<file path="src/rtl/zbt_frame_arbiter.sv">
// Packs 18-bit pixels two per 36-bit word into a frame buffer and shares one ZBT port between
// those buffered writes and tagged random reads. Commands are registered; read data returns three edges after grant.
module zbt_frame_arbiter #(
    parameter int          FIFO_DEPTH   = 4,
    parameter int          FRAME_DIV    = 2,
    parameter logic [18:0] WR_BASE      = 19'd0,
    parameter logic [18:0] FRAME_WORDS  = 19'd153600,
    parameter int          MAX_RD_BURST = 8
) (
    input  logic        clk,
    input  logic        reset_b,
    input  logic        pix_valid,
    input  logic        pix_sof,
    input  logic [17:0] pix_data,
    output logic        pix_ready,
    output logic        overflow,
    input  logic        rd_req,
    input  logic [18:0] rd_addr,
    output logic        rd_ack,
    output logic        rd_valid,
    output logic [35:0] rd_data,
    output logic        zbt_cen,
    output logic        zbt_we,
    output logic [18:0] zbt_addr,
    output logic [35:0] zbt_write_data,
    output logic        zbt_frame_enable,
    input  logic [35:0] zbt_read_data
);
    localparam int PW  = $clog2(FIFO_DEPTH);
    localparam int CW  = PW + 1;
    localparam int FCW = (FRAME_DIV > 1) ? $clog2(FRAME_DIV) : 1;
    localparam int BW  = $clog2(MAX_RD_BURST + 1);
    localparam logic [CW-1:0]  DEPTH_C   = CW'(FIFO_DEPTH);
    localparam logic [BW-1:0]  BURST_C   = BW'(MAX_RD_BURST);
    localparam logic [FCW-1:0] FDIV_LAST = FCW'(FRAME_DIV - 1);
    localparam logic [18:0]    WR_LAST   = WR_BASE + FRAME_WORDS - 19'd1;

    logic [54:0]    fifo_mem_q [FIFO_DEPTH];
    logic [PW-1:0]  wr_ptr_q, wr_ptr_d, rd_ptr_q, rd_ptr_d;
    logic [CW-1:0]  count_q, count_d;
    logic [FCW-1:0] frame_cnt_q, frame_cnt_d;
    logic           frame_en_q, frame_en_d;
    logic           half_q, half_d;
    logic [17:0]    low_q, low_d;
    logic [18:0]    wr_addr_q, wr_addr_d;
    logic           overflow_q, overflow_d;
    logic [BW-1:0]  burst_q, burst_d;
    logic           cen_q, cen_d, we_q, we_d, fe_q;
    logic [18:0]    addr_q, addr_d;
    logic [35:0]    wdata_q, wdata_d;
    logic [2:0]     rd_pipe_q, rd_pipe_d;
    logic           rd_valid_q;
    logic [35:0]    rd_data_q, rd_data_d;
    logic           push, pop, fifo_ne, grant;
    logic [54:0]    fifo_head;

    assign pix_ready        = (count_q < DEPTH_C);
    assign overflow         = overflow_q;
    assign rd_ack           = grant;
    assign rd_valid         = rd_valid_q;
    assign rd_data          = rd_data_q;
    assign zbt_cen          = cen_q;
    assign zbt_we           = we_q;
    assign zbt_addr         = addr_q;
    assign zbt_write_data   = wdata_q;
    assign zbt_frame_enable = fe_q;
    assign fifo_ne          = (count_q != '0);
    assign fifo_head        = fifo_mem_q[rd_ptr_q];

    always_comb begin
        frame_cnt_d = frame_cnt_q;
        frame_en_d  = frame_en_q;
        half_d      = half_q;
        low_d       = low_q;
        wr_addr_d   = wr_addr_q;
        overflow_d  = overflow_q;
        push        = 1'b0;
        if (pix_valid && !pix_ready && frame_en_q) overflow_d = 1'b1;
        if (pix_valid && pix_ready) begin
            if (pix_sof) begin
                // The frame that starts while the counter reads zero is the stored one.
                frame_cnt_d = (frame_cnt_q == FDIV_LAST) ? '0 : frame_cnt_q + 1'b1;
                frame_en_d  = (frame_cnt_q == '0);
                half_d      = (frame_cnt_q == '0);
                low_d       = pix_data;
                wr_addr_d   = WR_BASE;
            end else if (frame_en_q) begin
                if (!half_q) begin
                    low_d  = pix_data;
                    half_d = 1'b1;
                end else begin
                    push      = 1'b1;
                    half_d    = 1'b0;
                    wr_addr_d = (wr_addr_q == WR_LAST) ? WR_BASE : wr_addr_q + 19'd1;
                end
            end
        end
    end

    always_comb begin
        cen_d   = 1'b0;
        we_d    = 1'b0;
        addr_d  = addr_q;
        wdata_d = wdata_q;
        burst_d = '0;
        pop     = 1'b0;
        grant   = rd_req && !(fifo_ne && (burst_q == BURST_C));
        if (grant) begin
            cen_d   = 1'b1;
            addr_d  = rd_addr;
            burst_d = fifo_ne ? burst_q + 1'b1 : '0;
        end else if (fifo_ne) begin
            pop     = 1'b1;
            cen_d   = 1'b1;
            we_d    = 1'b1;
            addr_d  = fifo_head[54:36];
            wdata_d = fifo_head[35:0];
        end
        wr_ptr_d = push ? wr_ptr_q + 1'b1 : wr_ptr_q;
        rd_ptr_d = pop ? rd_ptr_q + 1'b1 : rd_ptr_q;
        count_d  = count_q;
        if (push && !pop) count_d = count_q + 1'b1;
        if (pop && !push) count_d = count_q - 1'b1;
        // Grant, command on pins, driver pipeline stage; data is captured on the next edge.
        rd_pipe_d = {rd_pipe_q[1:0], grant};
        rd_data_d = rd_pipe_q[2] ? zbt_read_data : rd_data_q;
    end

    always_ff @(posedge clk) begin
        if (push) fifo_mem_q[wr_ptr_q] <= {wr_addr_q, pix_data, low_q};
    end

    always_ff @(posedge clk or negedge reset_b) begin
        if (!reset_b) begin
            wr_ptr_q    <= '0;
            rd_ptr_q    <= '0;
            count_q     <= '0;
            frame_cnt_q <= '0;
            frame_en_q  <= 1'b1;
            half_q      <= 1'b0;
            low_q       <= '0;
            wr_addr_q   <= WR_BASE;
            overflow_q  <= 1'b0;
            burst_q     <= '0;
            cen_q       <= 1'b0;
            we_q        <= 1'b0;
            fe_q        <= 1'b0;
            addr_q      <= '0;
            wdata_q     <= '0;
            rd_pipe_q   <= '0;
            rd_valid_q  <= 1'b0;
            rd_data_q   <= '0;
        end else begin
            wr_ptr_q    <= wr_ptr_d;
            rd_ptr_q    <= rd_ptr_d;
            count_q     <= count_d;
            frame_cnt_q <= frame_cnt_d;
            frame_en_q  <= frame_en_d;
            half_q      <= half_d;
            low_q       <= low_d;
            wr_addr_q   <= wr_addr_d;
            overflow_q  <= overflow_d;
            burst_q     <= burst_d;
            cen_q       <= cen_d;
            we_q        <= we_d;
            fe_q        <= we_d;
            addr_q      <= addr_d;
            wdata_q     <= wdata_d;
            rd_pipe_q   <= rd_pipe_d;
            rd_valid_q  <= rd_pipe_q[2];
            rd_data_q   <= rd_data_d;
        end
    end
endmodule

</file>
<file path="config.mk">
export PLATFORM = ihp-sg13g2
export DESIGN_NAME = zbt_frame_arbiter
export DESIGN_NICKNAME = d
export VERILOG_FILES = /design/src/rtl/zbt_frame_arbiter.sv
export SDC_FILE = /design/constraint.sdc
export NUM_CORES = 1
export LEC_CHECK = 0
export ABC_AREA = 1
export BUFFER_PORTS_ARGS = -buffer_cell sg13g2_buf_2
export CAP_MARGIN = 15
export CORE_MARGIN = 20
export CORE_UTILIZATION = 35
export CTS_CLUSTER_DIAMETER = 60
export DETAILED_ROUTE_END_ITERATION = 8
export HOLD_SLACK_MARGIN = 0.12
export MAX_ROUTING_LAYER = Metal4
export PLACE_DENSITY = 0.54
export REMOVE_ABC_BUFFERS = 1
export SETUP_SLACK_MARGIN = 0.3
export SYNTH_ARGS = -nofsm -noshare
export SYNTH_HDL_FRONTEND = slang
export SYNTH_SLANG_ARGS = --single-unit
</file>
<file path="constraint.sdc">
create_clock -name clk -period 2.7 [get_ports clk]
set_clock_uncertainty 0.2 [all_clocks]
set_input_delay 0.135 -clock clk [delete_from_list [all_inputs] [get_ports clk]]
set_output_delay 0.135 -clock clk [all_outputs]
set_load 0.02 [all_outputs]
</file>
==> results of run 1 <==
## layer usage
layer / GRT usage, % / vias to the layer above / part of all wire (%)
Metal1: - / 7277 / -
Metal2: 19.32 / 6207 / 56
Metal3: 11.77 / 154 / 42
Metal4: 0.05491 / 0 / 1.6
Metal5: - / - / 0
## worst register-to-register path, delay by kind of cell (launching register included)
| family | cells | stage delay [ns] |
|---|---|---|
| AO/OA/AOI/OAI | 2 | 0.17 |
| buffers and inverters | 5 | 1.07 |
| flip-flops | 1 | 0.20 |
| AND/OR/NAND/NOR | 4 | 0.42 |
## area by class of cell
type                       count  area share (%)
sequential                   369           43.52
clock inverter                13          0.2402
multi-input combinational   1028           22.73
clock buffer                  73           7.762
inverter                     114           1.538
timing repair buffer         701           20.36
tie                          220           3.844
## cells in the mapped netlist
library cell / instances / area [um2]
sg13g2_a22oi_1: 20 / 217.0
sg13g2_buf_4: 42 / 609.6
sg13g2_nor3_2: 3 / 48.99
sg13g2_nand4_1: 4 / 43.55
sg13g2_a21oi_1: 76 / 689.5
sg13g2_nand2_1: 298 / 2163
sg13g2_and2_1: 1 / 9.072
sg13g2_nor2b_1: 1 / 9.072
sg13g2_nor2_1: 77 / 558.8
sg13g2_nand2b_1: 24 / 217.7
sg13g2_buf_8: 3 / 70.76
sg13g2_nor2b_2: 3 / 38.10
sg13g2_buf_2: 16 / 145.2
sg13g2_nor2_2: 4 / 43.55
sg13g2_mux2_1: 72 / 1306
sg13g2_nor4_1: 1 / 10.89
sg13g2_o21ai_1: 398 / 3611
sg13g2_dfrbpq_1: 369 / 18080
sg13g2_tiehi: 1 / 7.258
sg13g2_nand2_2: 8 / 87.09
sg13g2_xnor2_1: 5 / 72.58
sg13g2_inv_4: 2 / 21.77
sg13g2_nor3_1: 13 / 117.9
sg13g2_buf_1: 53 / 384.7
sg13g2_inv_1: 108 / 587.9
sg13g2_inv_2: 4 / 29.03
sg13g2_xor2_1: 2 / 29.03
sg13g2_a221oi_1: 1 / 14.52
sg13g2_nand3_1: 17 / 154.2
## cells by family after synthesis
| kind of cell | synth area share (%) |
|---|---|
| compound gates | 15.43 |
| xor+xnor | 0.3459 |
| buf+inv | 6.294 |
| flops | 61.54 |
| mux | 4.447 |
| other cells | 0.02471 |
| simple gates | 11.92 |
## power by group through the flow
stage               Sequential [mW]  Combinational, mW  Clock [mW]
floorplan                      10.4               2.19           0
global placement               10.2               3.73           0
detailed placement             10.2               3.77           0
CTS                            10.1               5.17        5.70
global route                   10.2               5.70        5.90
finish                         10.1               5.13        5.65
## sequential cells by signal (all words and copies together), names as in the netlist
signal / count
zbt_addr: 19
rd_data: 36
zbt_write_data: 36
overflow: 1
rd_pipe_q: 3
fifo_mem_q: 220
half_q: 1
wr_ptr_q: 2
wr_addr_q: 19
frame_en_q: 1
frame_cnt_q: 1
rd_valid: 1
low_q: 18
zbt_cen: 1
rd_ptr_q: 2
burst_q: 4
zbt_frame_enable: 1
count_q: 3
## timing repair
| item | in CTS | in global routing |
|---|---|---|
| hold endpoints to repair | 325 | 0 |
| setup endpoints to repair | 0 | 4 |
| hold buffers | 332 | 0 |
| gates resized for setup | 0 | 0 |
| setup buffers | 0 | 4 |
## how the worst max path moves through the flow
stage / depth (start not counted) / to / start
after floorplan: 5 / fifo_mem_q[1][0] / count_q[2]
after global placement: 9 / fifo_mem_q[3][37] / pix_valid
after detailed placement: 9 / fifo_mem_q[3][44] / pix_valid
after CTS: 10 / fifo_mem_q[3][44] / pix_valid
after global routing: 10 / zbt_addr[5] / count_q[0]
final: 11 / zbt_addr[10] / count_q[0]
==> summary.md, run 1 <==
Timing
* unrepaired setup endpoints after global routing: no
* worst rel slew slack: 77.07%
* total count of hold-check failures in the final report: 0
* ratio of final minimum period to clock period: 81.10%
* slack of the critical path: 0.5102 ns
* number of max-slew violations in the final report: 0
* pins over their fanout limit: 0
* Slew @ Worst Pin: 0.5750 ns
* number of setup violations in the final report: 0
* Fin Setup TNS: 0 ns
* hold slack final: 0.1100 ns
* final worst path period need: 2.190 ns
* upper clock frequency limit: 456.7 MHz

Critical path
* Critical path buffers and inverters: 5
* CP max stage cell: sg13g2_dlygate4sd3_1
* logic depth of the worst register-to-register path: 11
* cell class contributing the biggest share of worst-path delay: buffers and inverters
* startpoint type of the worst setup path: flip-flop
* critical path arrival: 2.15 ns
* most used cell along the critical path: sg13g2_buf_1
* startpoint-to-endpoint class of the critical path: flip-flop to flip-flop
* worst reg2reg endpoint: zbt_addr[10]
* data required time of the critical path: 2.66 ns
* Register-to-Register Setup Slack: 0.51 ns
* largest stage delay on the critical path: 0.40 ns
* maximum fanout along the worst path: 8
* cell chain of the critical path: nor2_1, nand2_1, nand4_1, and2_1, buf_1, inv_2, buf_1, buf_1, o21ai_1, o21ai_1, dlygate4sd3_1
* type of element capturing the critical path: flip-flop
* reg-to-reg startpoint: count_q[0]

Synthesis
* total number of yosys warnings: 1
* Post-Synthesis Mean Instance Area: 18.07 um2
* sequential-to-total area share from yosys stat: 61.54%
* Cell variety after synth: 29
* flip-flop and latch count after synthesis: 369
* synthesized instance count: 1626
* netlist area before placement: 29380 um2

Pwr
* switching part of the total power: 23.19%
* Pwr Total: 20.89 mW
* Seq pwr share: 48.4%
* reported net switching power: 4.845 mW
* combinational share of power: 24.6%
* Peak supply drop: 14.69 mV
* internal cell power: 16.05 mW
* P per Cell Area: 503.0 nW/um2
* fraction of power consumed by the clock network: 27.0%
* standby leakage power: 2842 nW

Cells and area
* Area Overhead vs Synth: 41.40%
* proportion of layout cells with a drive suffix above 1: 11.40%
* most used cells in the layout excluding fill and tap cells: sg13g2_o21ai_1, sg13g2_dfrbpq_1, sg13g2_dlygate4sd3_1
* antenna diode count: 0
* register cell area after layout: 18080 um2
* number of nets in the finished design: 2575
* Layout Utilization: 50.62%
* filler-free cell count of the finished design: 2518
* number of fill cells in the layout: 4668
* fin area: 41540 um2
* most common cell after layout, fill and taps aside: sg13g2_o21ai_1
* Multi-input gate area: 9442 um2

Floorplan
* number of placement rows: 75
* horizontal die dimension: 329.7 um
* tap cells: 0
* effective utilization at floorplan: 35.80%
* height of the chip: 329.7 um
* core area: 82060 um2
* die area: 108700 um2
* Top Ports: 176

Route
* number of nets with antenna violations after routing: 0
* count of routing violations after the opening detailed-route iteration: 495
* via count normalized by instance count: 5.416
* Post-route DRC: 0
* routed vias: 13640
* number of iterations in the first detailed-routing pass: 4
* Metal2 Wirelength: 36.12 mm
* Detailed Route WL: 64.35 mm
* routed len/inst: 25.56 um
* wire length on Metal3: 27.17 mm
* Metal4 wire len: 1.054 mm

Global routing
* global-route wire length before repair: 98.58 mm
* aggregate global routing overflow: 0
* gr usage total: 10.49%
* largest net degree at the start of global routing: 9
* vias in the first global route: 14410
* antenna violations before repair: 0

Place
* port bufs: 175
* detailed-placement wirelength estimate: 45.63 mm
* global placer's final weighted congestion: 0.5821
* pre-CTS worst setup slack: 0.5004 ns
* placed standard-cell area: 32760 um2
* Cell Count Post-Placement: 2096

CTS
* CTS tree: done
* number of clock buffers inserted by TritonCTS: 63
* number of buffers between clock root and the deepest sink: 3
* number of clock sinks seen by CTS: 369
* post-CTS clock slew at the launch and capture registers of the worst setup and hold paths: 0.03 ns
* CTS Root Buffer Type: sg13g2_buf_16
* Clock Latency Late Sink: 0.29 ns
* deepest level of the CTS H-tree: 3

Worst hold path
* end of the worst hold path: fifo_mem_q[3][24]
* start point of the worst min-delay path: fifo_mem_q[3][24]
* hold path depth: 2
* classification of the worst-slack hold path: flip-flop to flip-flop

Job
* reported max-cap violation count: 0

Outcome
* result of the run: complete, no violations

No activity file was read; power rests on OpenSTA's default activity.
==> run 2: changes to the inputs <==
==> constraint.sdc (replaced) <==
create_clock -name clk -period 2.2 [get_ports clk]
set_clock_uncertainty 0.2 [all_clocks]
set_input_delay 0.11 -clock clk [delete_from_list [all_inputs] [get_ports clk]]
set_output_delay 0.11 -clock clk [all_outputs]
set_load 0.02 [all_outputs]
==> run 2 against run 1 <==
  * Final cell count is 0.87% higher
  * Sequential power increased by 23%
  * Hold slack better by 0.0051 ns
  * Fmax up 22%
  * Combinational power rose by 27%
  * First-iteration DRC count decreased by 9.7%
  * Critical endpoint is now zbt_addr[14]
  * Largest power group unchanged
==> summary.md, run 2 (same netlist as run 1, synthesis figures left out) <==
Route
* Top Metal Used: Metal4
* Post-route DRC: 0
* via count normalized by instance count: 5.362
* number of nets with antenna violations after routing: 0
* Metal4 wire len: 728 um
* Detailed Route WL: 63.45 mm
* wire length on Metal3: 27.12 mm
* number of iterations in the first detailed-routing pass: 4
* routed vias: 13620
* Metal2 Wirelength: 35.60 mm
* count of routing violations after the opening detailed-route iteration: 447
* routed len/inst: 24.98 um

Floorplan
* height of the chip: 329.7 um
* tap cells: 0
* effective utilization at floorplan: 35.80%
* die area: 108700 um2
* Top Ports: 176
* core area: 82060 um2
* horizontal die dimension: 329.7 um
* number of placement rows: 75

Critical path
* startpoint-to-endpoint class of the critical path: flip-flop to flip-flop
* critical path arrival: 1.75 ns
* startpoint type of the worst setup path: flip-flop
* cell chain of the critical path: inv_2, buf_8, buf_1, a21oi_1, a22oi_1, nor2_1, o21ai_1, dlygate4sd3_1
* logic depth of the worst register-to-register path: 8
* largest stage delay on the critical path: 0.38 ns
* maximum fanout along the worst path: 8
* reg-to-reg startpoint: rd_ptr_q[1]
* CP max stage cell: sg13g2_dlygate4sd3_1
* Register-to-Register Setup Slack: 0.41 ns
* worst reg2reg endpoint: zbt_addr[14]
* data required time of the critical path: 2.16 ns
* type of element capturing the critical path: flip-flop

Pwr
* fraction of power consumed by the clock network: 26.3%
* combinational share of power: 25.4%
* switching part of the total power: 23.20%
* P per Cell Area: 614.1 nW/um2
* Seq pwr share: 48.3%
* Peak supply drop: 13.38 mV
* Pwr Total: 25.66 mW
* internal cell power: 19.70 mW
* reported net switching power: 5.954 mW
* standby leakage power: 2838 nW

CTS
* number of buffers between clock root and the deepest sink: 3
* number of clock buffers inserted by TritonCTS: 63
* CTS tree: done
* number of clock sinks seen by CTS: 369
* Clock Latency Late Sink: 0.28 ns
* CTS Root Buffer Type: sg13g2_buf_16
* post-CTS clock slew at the launch and capture registers of the worst setup and hold paths: 0.02 ns
* deepest level of the CTS H-tree: 3

Worst hold path
* hold path depth: 1
* end of the worst hold path: rd_data[13]
* classification of the worst-slack hold path: flip-flop to flip-flop
* start point of the worst min-delay path: rd_data[13]

Timing
* pins over their fanout limit: 0
* final worst path period need: 1.791 ns
* ratio of final minimum period to clock period: 81.42%
* worst rel slew slack: 86.69%
* upper clock frequency limit: 558.3 MHz
* unrepaired setup endpoints after global routing: no
* total count of hold-check failures in the final report: 0
* Slew @ Worst Pin: 0.3336 ns
* number of setup violations in the final report: 0
* number of max-slew violations in the final report: 0

Job
* reported max-cap violation count: 0

Cells and area
* filler-free cell count of the finished design: 2540
* most used cells in the layout excluding fill and tap cells: sg13g2_o21ai_1, sg13g2_dfrbpq_1, sg13g2_dlygate4sd3_1
* register name with the most flops: fifo_mem_q
* most common cell after layout, fill and taps aside: sg13g2_o21ai_1
* Layout Utilization: 50.92%
* antenna diode count: 0
* number of nets in the finished design: 2592
* fin area: 41780 um2
* proportion of layout cells with a drive suffix above 1: 12.95%
* Area Overhead vs Synth: 42.24%
* max FFs per register: 220

Outcome
* result of the run: complete, no violations

Place
* global placer's final weighted congestion: 0.5822
* port bufs: 175
* detailed-placement wirelength estimate: 45.04 mm
* placed standard-cell area: 32990 um2
* Cell Count Post-Placement: 2112

Global routing
* gr usage total: 10.51%
* aggregate global routing overflow: 0
* antenna violations before repair: 0
* largest net degree at the start of global routing: 9
* global-route wire length before repair: 98.76 mm
* vias in the first global route: 14750

-- run 2: cell count changes in the layout (fill, tap and decap cells not counted), sizes merged --
cell | previous run | this run
dlygate4sd3 | 332 | 336
buf | 442 | 453
inv | 127 | 134
-- run 2: cell type report --
class | instances | area [um2]
fill | 4636 | 40270
sequential | 369 | 18080
multi-input combinational | 1028 | 9451
timing repair buffer | 718 | 8754
clock buffer | 71 | 3112
tie | 220 | 1597
inverter | 114 | 642.3
clock inverter | 20 | 148.8
-- run 2: through the flow --
| step | setup WS [ns] | setup TNS [ns] | hold WS [ns] |
|---|---|---|---|
| 2_1_floorplan | -1.327 | -352.34 | -0.01642 |
| 3_3_place_gp | 0.3462 | 0 | -0.01556 |
| 3_5_place_dp | 0.2617 | 0 | -0.01189 |
| 4_1_cts | 0.3143 | 0 | 0.1201 |
| 5_1_grt | 0.3009 | 0 | 0.1212 |
| 6_report | 0.4087 | 0 | 0.1151 |
-- run 2: worst max-delay path by stage --
stage / from / endpoint / slack [ns]
after floorplan: count_q[2] / fifo_mem_q[1][0] / -1.33
after global placement: count_q[2] / fifo_mem_q[2][14] / 0.35
after detailed placement: count_q[2] / fifo_mem_q[2][14] / 0.26
after CTS: rd_ptr_q[0] / zbt_addr[14] / 0.31
after global routing: count_q[2] / zbt_addr[14] / 0.30
final: rd_ptr_q[1] / zbt_addr[14] / 0.41
-- run 2: repair_timing --
action                                  CTS  global route
endpoints found under the hold margin   342             0
setup buffers                             1             0
pin swaps                                 1             0
gates resized for setup                   0            10
hold buffers                            336             0
endpoints found under the setup margin   11           134
-- run 2: power by group through the flow --
stage	clock, mW	sequential [mW]	combinational [mW]
3_5_place_dp	0	12.5	4.76
4_1_cts	6.83	12.4	6.55
3_3_place_gp	0	12.5	4.71
6_report	6.76	12.4	6.52
2_1_floorplan	0	12.7	2.69
5_1_grt	7.10	12.5	7.21
-- run 2: routing by layer --
metal	GRT usage, %	up-vias
Metal5	-	-
Metal4	0	0
Metal3	12.04	119
Metal2	19.10	6183
Metal1	-	7318
-- run 2: critical path, delay by kind of cell (launching register included) --
kind | cells | cell delay [ns]
buffers and inverters | 4 | 0.76
AOI/OAI and AO/OA | 3 | 0.31
and+or+nand+nor | 1 | 0.14
DFF | 1 | 0.25
==> run 3: changes to the inputs <==
==> constraint.sdc (replaced) <==
create_clock -name clk -period 1.65 [get_ports clk]
set_clock_uncertainty 0.2 [all_clocks]
set_input_delay 0.0825 -clock clk [delete_from_list [all_inputs] [get_ports clk]]
set_output_delay 0.0825 -clock clk [all_outputs]
set_load 0.02 [all_outputs]
==> run 3 against run 2 <==
  * The flow now finishes with violations (negative hold slack)
  * Highest routed layer unchanged
  * Critical path type is now primary input to flip-flop
  * Power rose by 39%
  * Cell area is 13% higher
  * Sequential share of layout area fell by 4.9 points
==> summary.md, run 3 (same netlist as run 1, synthesis figures left out) <==
Cells and area
* register name with the most flops: fifo_mem_q
* proportion of layout cells with a drive suffix above 1: 21.46%
* max FFs per register: 220
* number of nets in the finished design: 2718
* Area Overhead vs Synth: 60.44%
* most common cell after layout, fill and taps aside: sg13g2_o21ai_1
* antenna diode count: 0
* filler-free cell count of the finished design: 2665
* most used cells in the layout excluding fill and tap cells: sg13g2_o21ai_1, sg13g2_dlygate4sd3_1, sg13g2_dfrbpq_1

Floorplan
* core area: 82060 um2
* number of placement rows: 75
* Top Ports: 176
* height of the chip: 329.7 um
* die area: 108700 um2
* tap cells: 0
* horizontal die dimension: 329.7 um
* effective utilization at floorplan: 35.80%

Critical path
* CP max stage cell: sg13g2_dlygate4sd3_1
* largest stage delay on the critical path: 0.41 ns
* startpoint-to-endpoint class of the critical path: primary input to flip-flop
* data required time of the critical path: 1.60 ns
* critical path arrival: 1.37 ns
* startpoint type of the worst setup path: primary input
* type of element capturing the critical path: flip-flop
* Critical path buffers and inverters: 6
* cell chain of the critical path: buf_2, dlygate4sd3_1, inv_2, nor3_2, inv_4, nand2_2, inv_4, nor2b_2, buf_2, nand2_2, nor2_2, nor2_1, nor3_2
* cell class contributing the biggest share of worst-path delay: buffers and inverters
* maximum fanout along the worst path: 5

Global routing
* aggregate global routing overflow: 0
* gr usage total: 10.76%
* vias in the first global route: 15060
* global-route wire length before repair: 101.5 mm
* largest net degree at the start of global routing: 9
* antenna violations before repair: 0

Route
* number of nets with antenna violations after routing: 0
* Detailed Route WL: 66.41 mm
* number of iterations in the first detailed-routing pass: 5
* via count normalized by instance count: 5.308
* count of routing violations after the opening detailed-route iteration: 495
* Metal2 Wirelength: 37.75 mm
* Metal4 wire len: 901 um
* routed len/inst: 24.92 um
* routed vias: 14150
* Post-route DRC: 0
* wire length on Metal3: 27.76 mm

Timing
* unrepaired setup endpoints after global routing: yes
* total count of hold-check failures in the final report: 1
* final worst path period need: 1.415 ns
* upper clock frequency limit: 706.6 MHz
* number of max-slew violations in the final report: 0
* worst rel slew slack: 86.03%
* pins over their fanout limit: 0
* number of setup violations in the final report: 0
* hold slack final: -0.01711 ns
* Slew @ Worst Pin: 0.3502 ns
* Fin Setup TNS: 0 ns
* ratio of final minimum period to clock period: 85.77%
* slack of the critical path: 0.2348 ns

Outcome
* violations in the final reports: negative hold slack
* result of the run: finished, violations left

Pwr
* Peak supply drop: 14.52 mV
* standby leakage power: 2653 nW
* P per Cell Area: 758.0 nW/um2

Place
* global placer's final weighted congestion: 0.5824
* Cell Count Post-Placement: 2135
* detailed-placement wirelength estimate: 44.43 mm
* pre-CTS worst setup slack: 0.01320 ns
* port bufs: 175

CTS
* number of clock sinks seen by CTS: 369
* deepest level of the CTS H-tree: 3
* CTS Root Buffer Type: sg13g2_buf_16
* CTS tree: done
* post-CTS clock slew at the launch and capture registers of the worst setup and hold paths: 0.02 ns
* Clock Latency Late Sink: 0.28 ns
* number of buffers between clock root and the deepest sink: 3
* number of clock buffers inserted by TritonCTS: 63

Job
* reported max-cap violation count: 0

Worst hold path
* classification of the worst-slack hold path: primary input to flip-flop

[run 3: changes by cell type in the layout (fill, tap and decap cells not counted), moves of 27 or more]
cell and change:
sg13g2_buf_16 +78, sg13g2_nand2_1 -68, sg13g2_nand2_2 +68, sg13g2_buf_8 +47
sg13g2_buf_1 -43, sg13g2_dlygate4sd3_1 +27
[run 3: layer usage]
layer   vias to the layer above  GRT usage (%)  share of wire (%)
Metal5                        -              -                  0
Metal4                        0        0.06667                1.4
Metal3                      130          12.19                 42
Metal2                     6454          19.65                 57
Metal1                     7561              -                  -
[run 3: repair_timing]
item	in CTS	in global routing
resized for setup	237	216
pin swaps	22	37
hold buffers	352	12
hold endpoints to repair	342	30
setup buffers	28	49
endpoints found under the setup margin	302	305
[run 3: worst reg2reg max path, delay by kind of cell, from the launching register on]
family                 cells  stage delay (ns)
buffers and inverters      1             0.11
flip-flops                 1             0.19
AND/OR/NAND/NOR            9             0.79
[run 3: final timing paths]
kind / start / end / slack (ns) / cells past startpoint
worst min-delay path: pix_valid / frame_cnt_q / -0.02 / 5
worst min register to register: fifo_mem_q[1][48] / fifo_mem_q[1][48] / 0.09 / 2
worst max register to register: wr_addr_q[6] / wr_addr_q[18] / 0.24 / 10
worst max-delay path: pix_sof / wr_addr_q[7] / 0.23 / 13
min in group asynchronous: reset_b / rd_data[35] / 0.29 / 2
max in group asynchronous: reset_b / rd_data[34] / 0.44 / 5
[run 3: power by group]
| part | internal, mW | switching [mW] | total (mW) |
|---|---|---|---|
| Clock | 6.13 | 2.94 | 9.08 |
| Sequential | 15.8 | 0.761 | 16.6 |
| Combinational | 5.49 | 4.59 | 10.1 |
| Total | 27.4 | 8.29 | 35.7 |
[run 3: area by class of cell]
| class | count | area, um2 |
|---|---|---|
| clock buffer | 70 | 3132 |
| clock inverter | 20 | 145.2 |
| fill | 4172 | 34930 |
| inverter | 114 | 664.1 |
| multi-input combinational | 1028 | 9771 |
| sequential | 369 | 18100 |
| tie | 220 | 1597 |
| timing repair buffer | 844 | 13720 |
[run 3: through the flow]
stage	cell area (um2)	power [mW]	utilization (%)	hold WS [ns]
3_3_place_gp	33460	23.10	40.78	-0.01444
6_report	47130	35.73	57.44	-0.01711
4_1_cts	44580	35.13	54.33	-0.07568
2_1_floorplan	29750	20.55	-	-0.02049
3_5_place_dp	33460	23.19	40.78	-0.01342
5_1_grt	47130	37.37	57.44	-0.03285
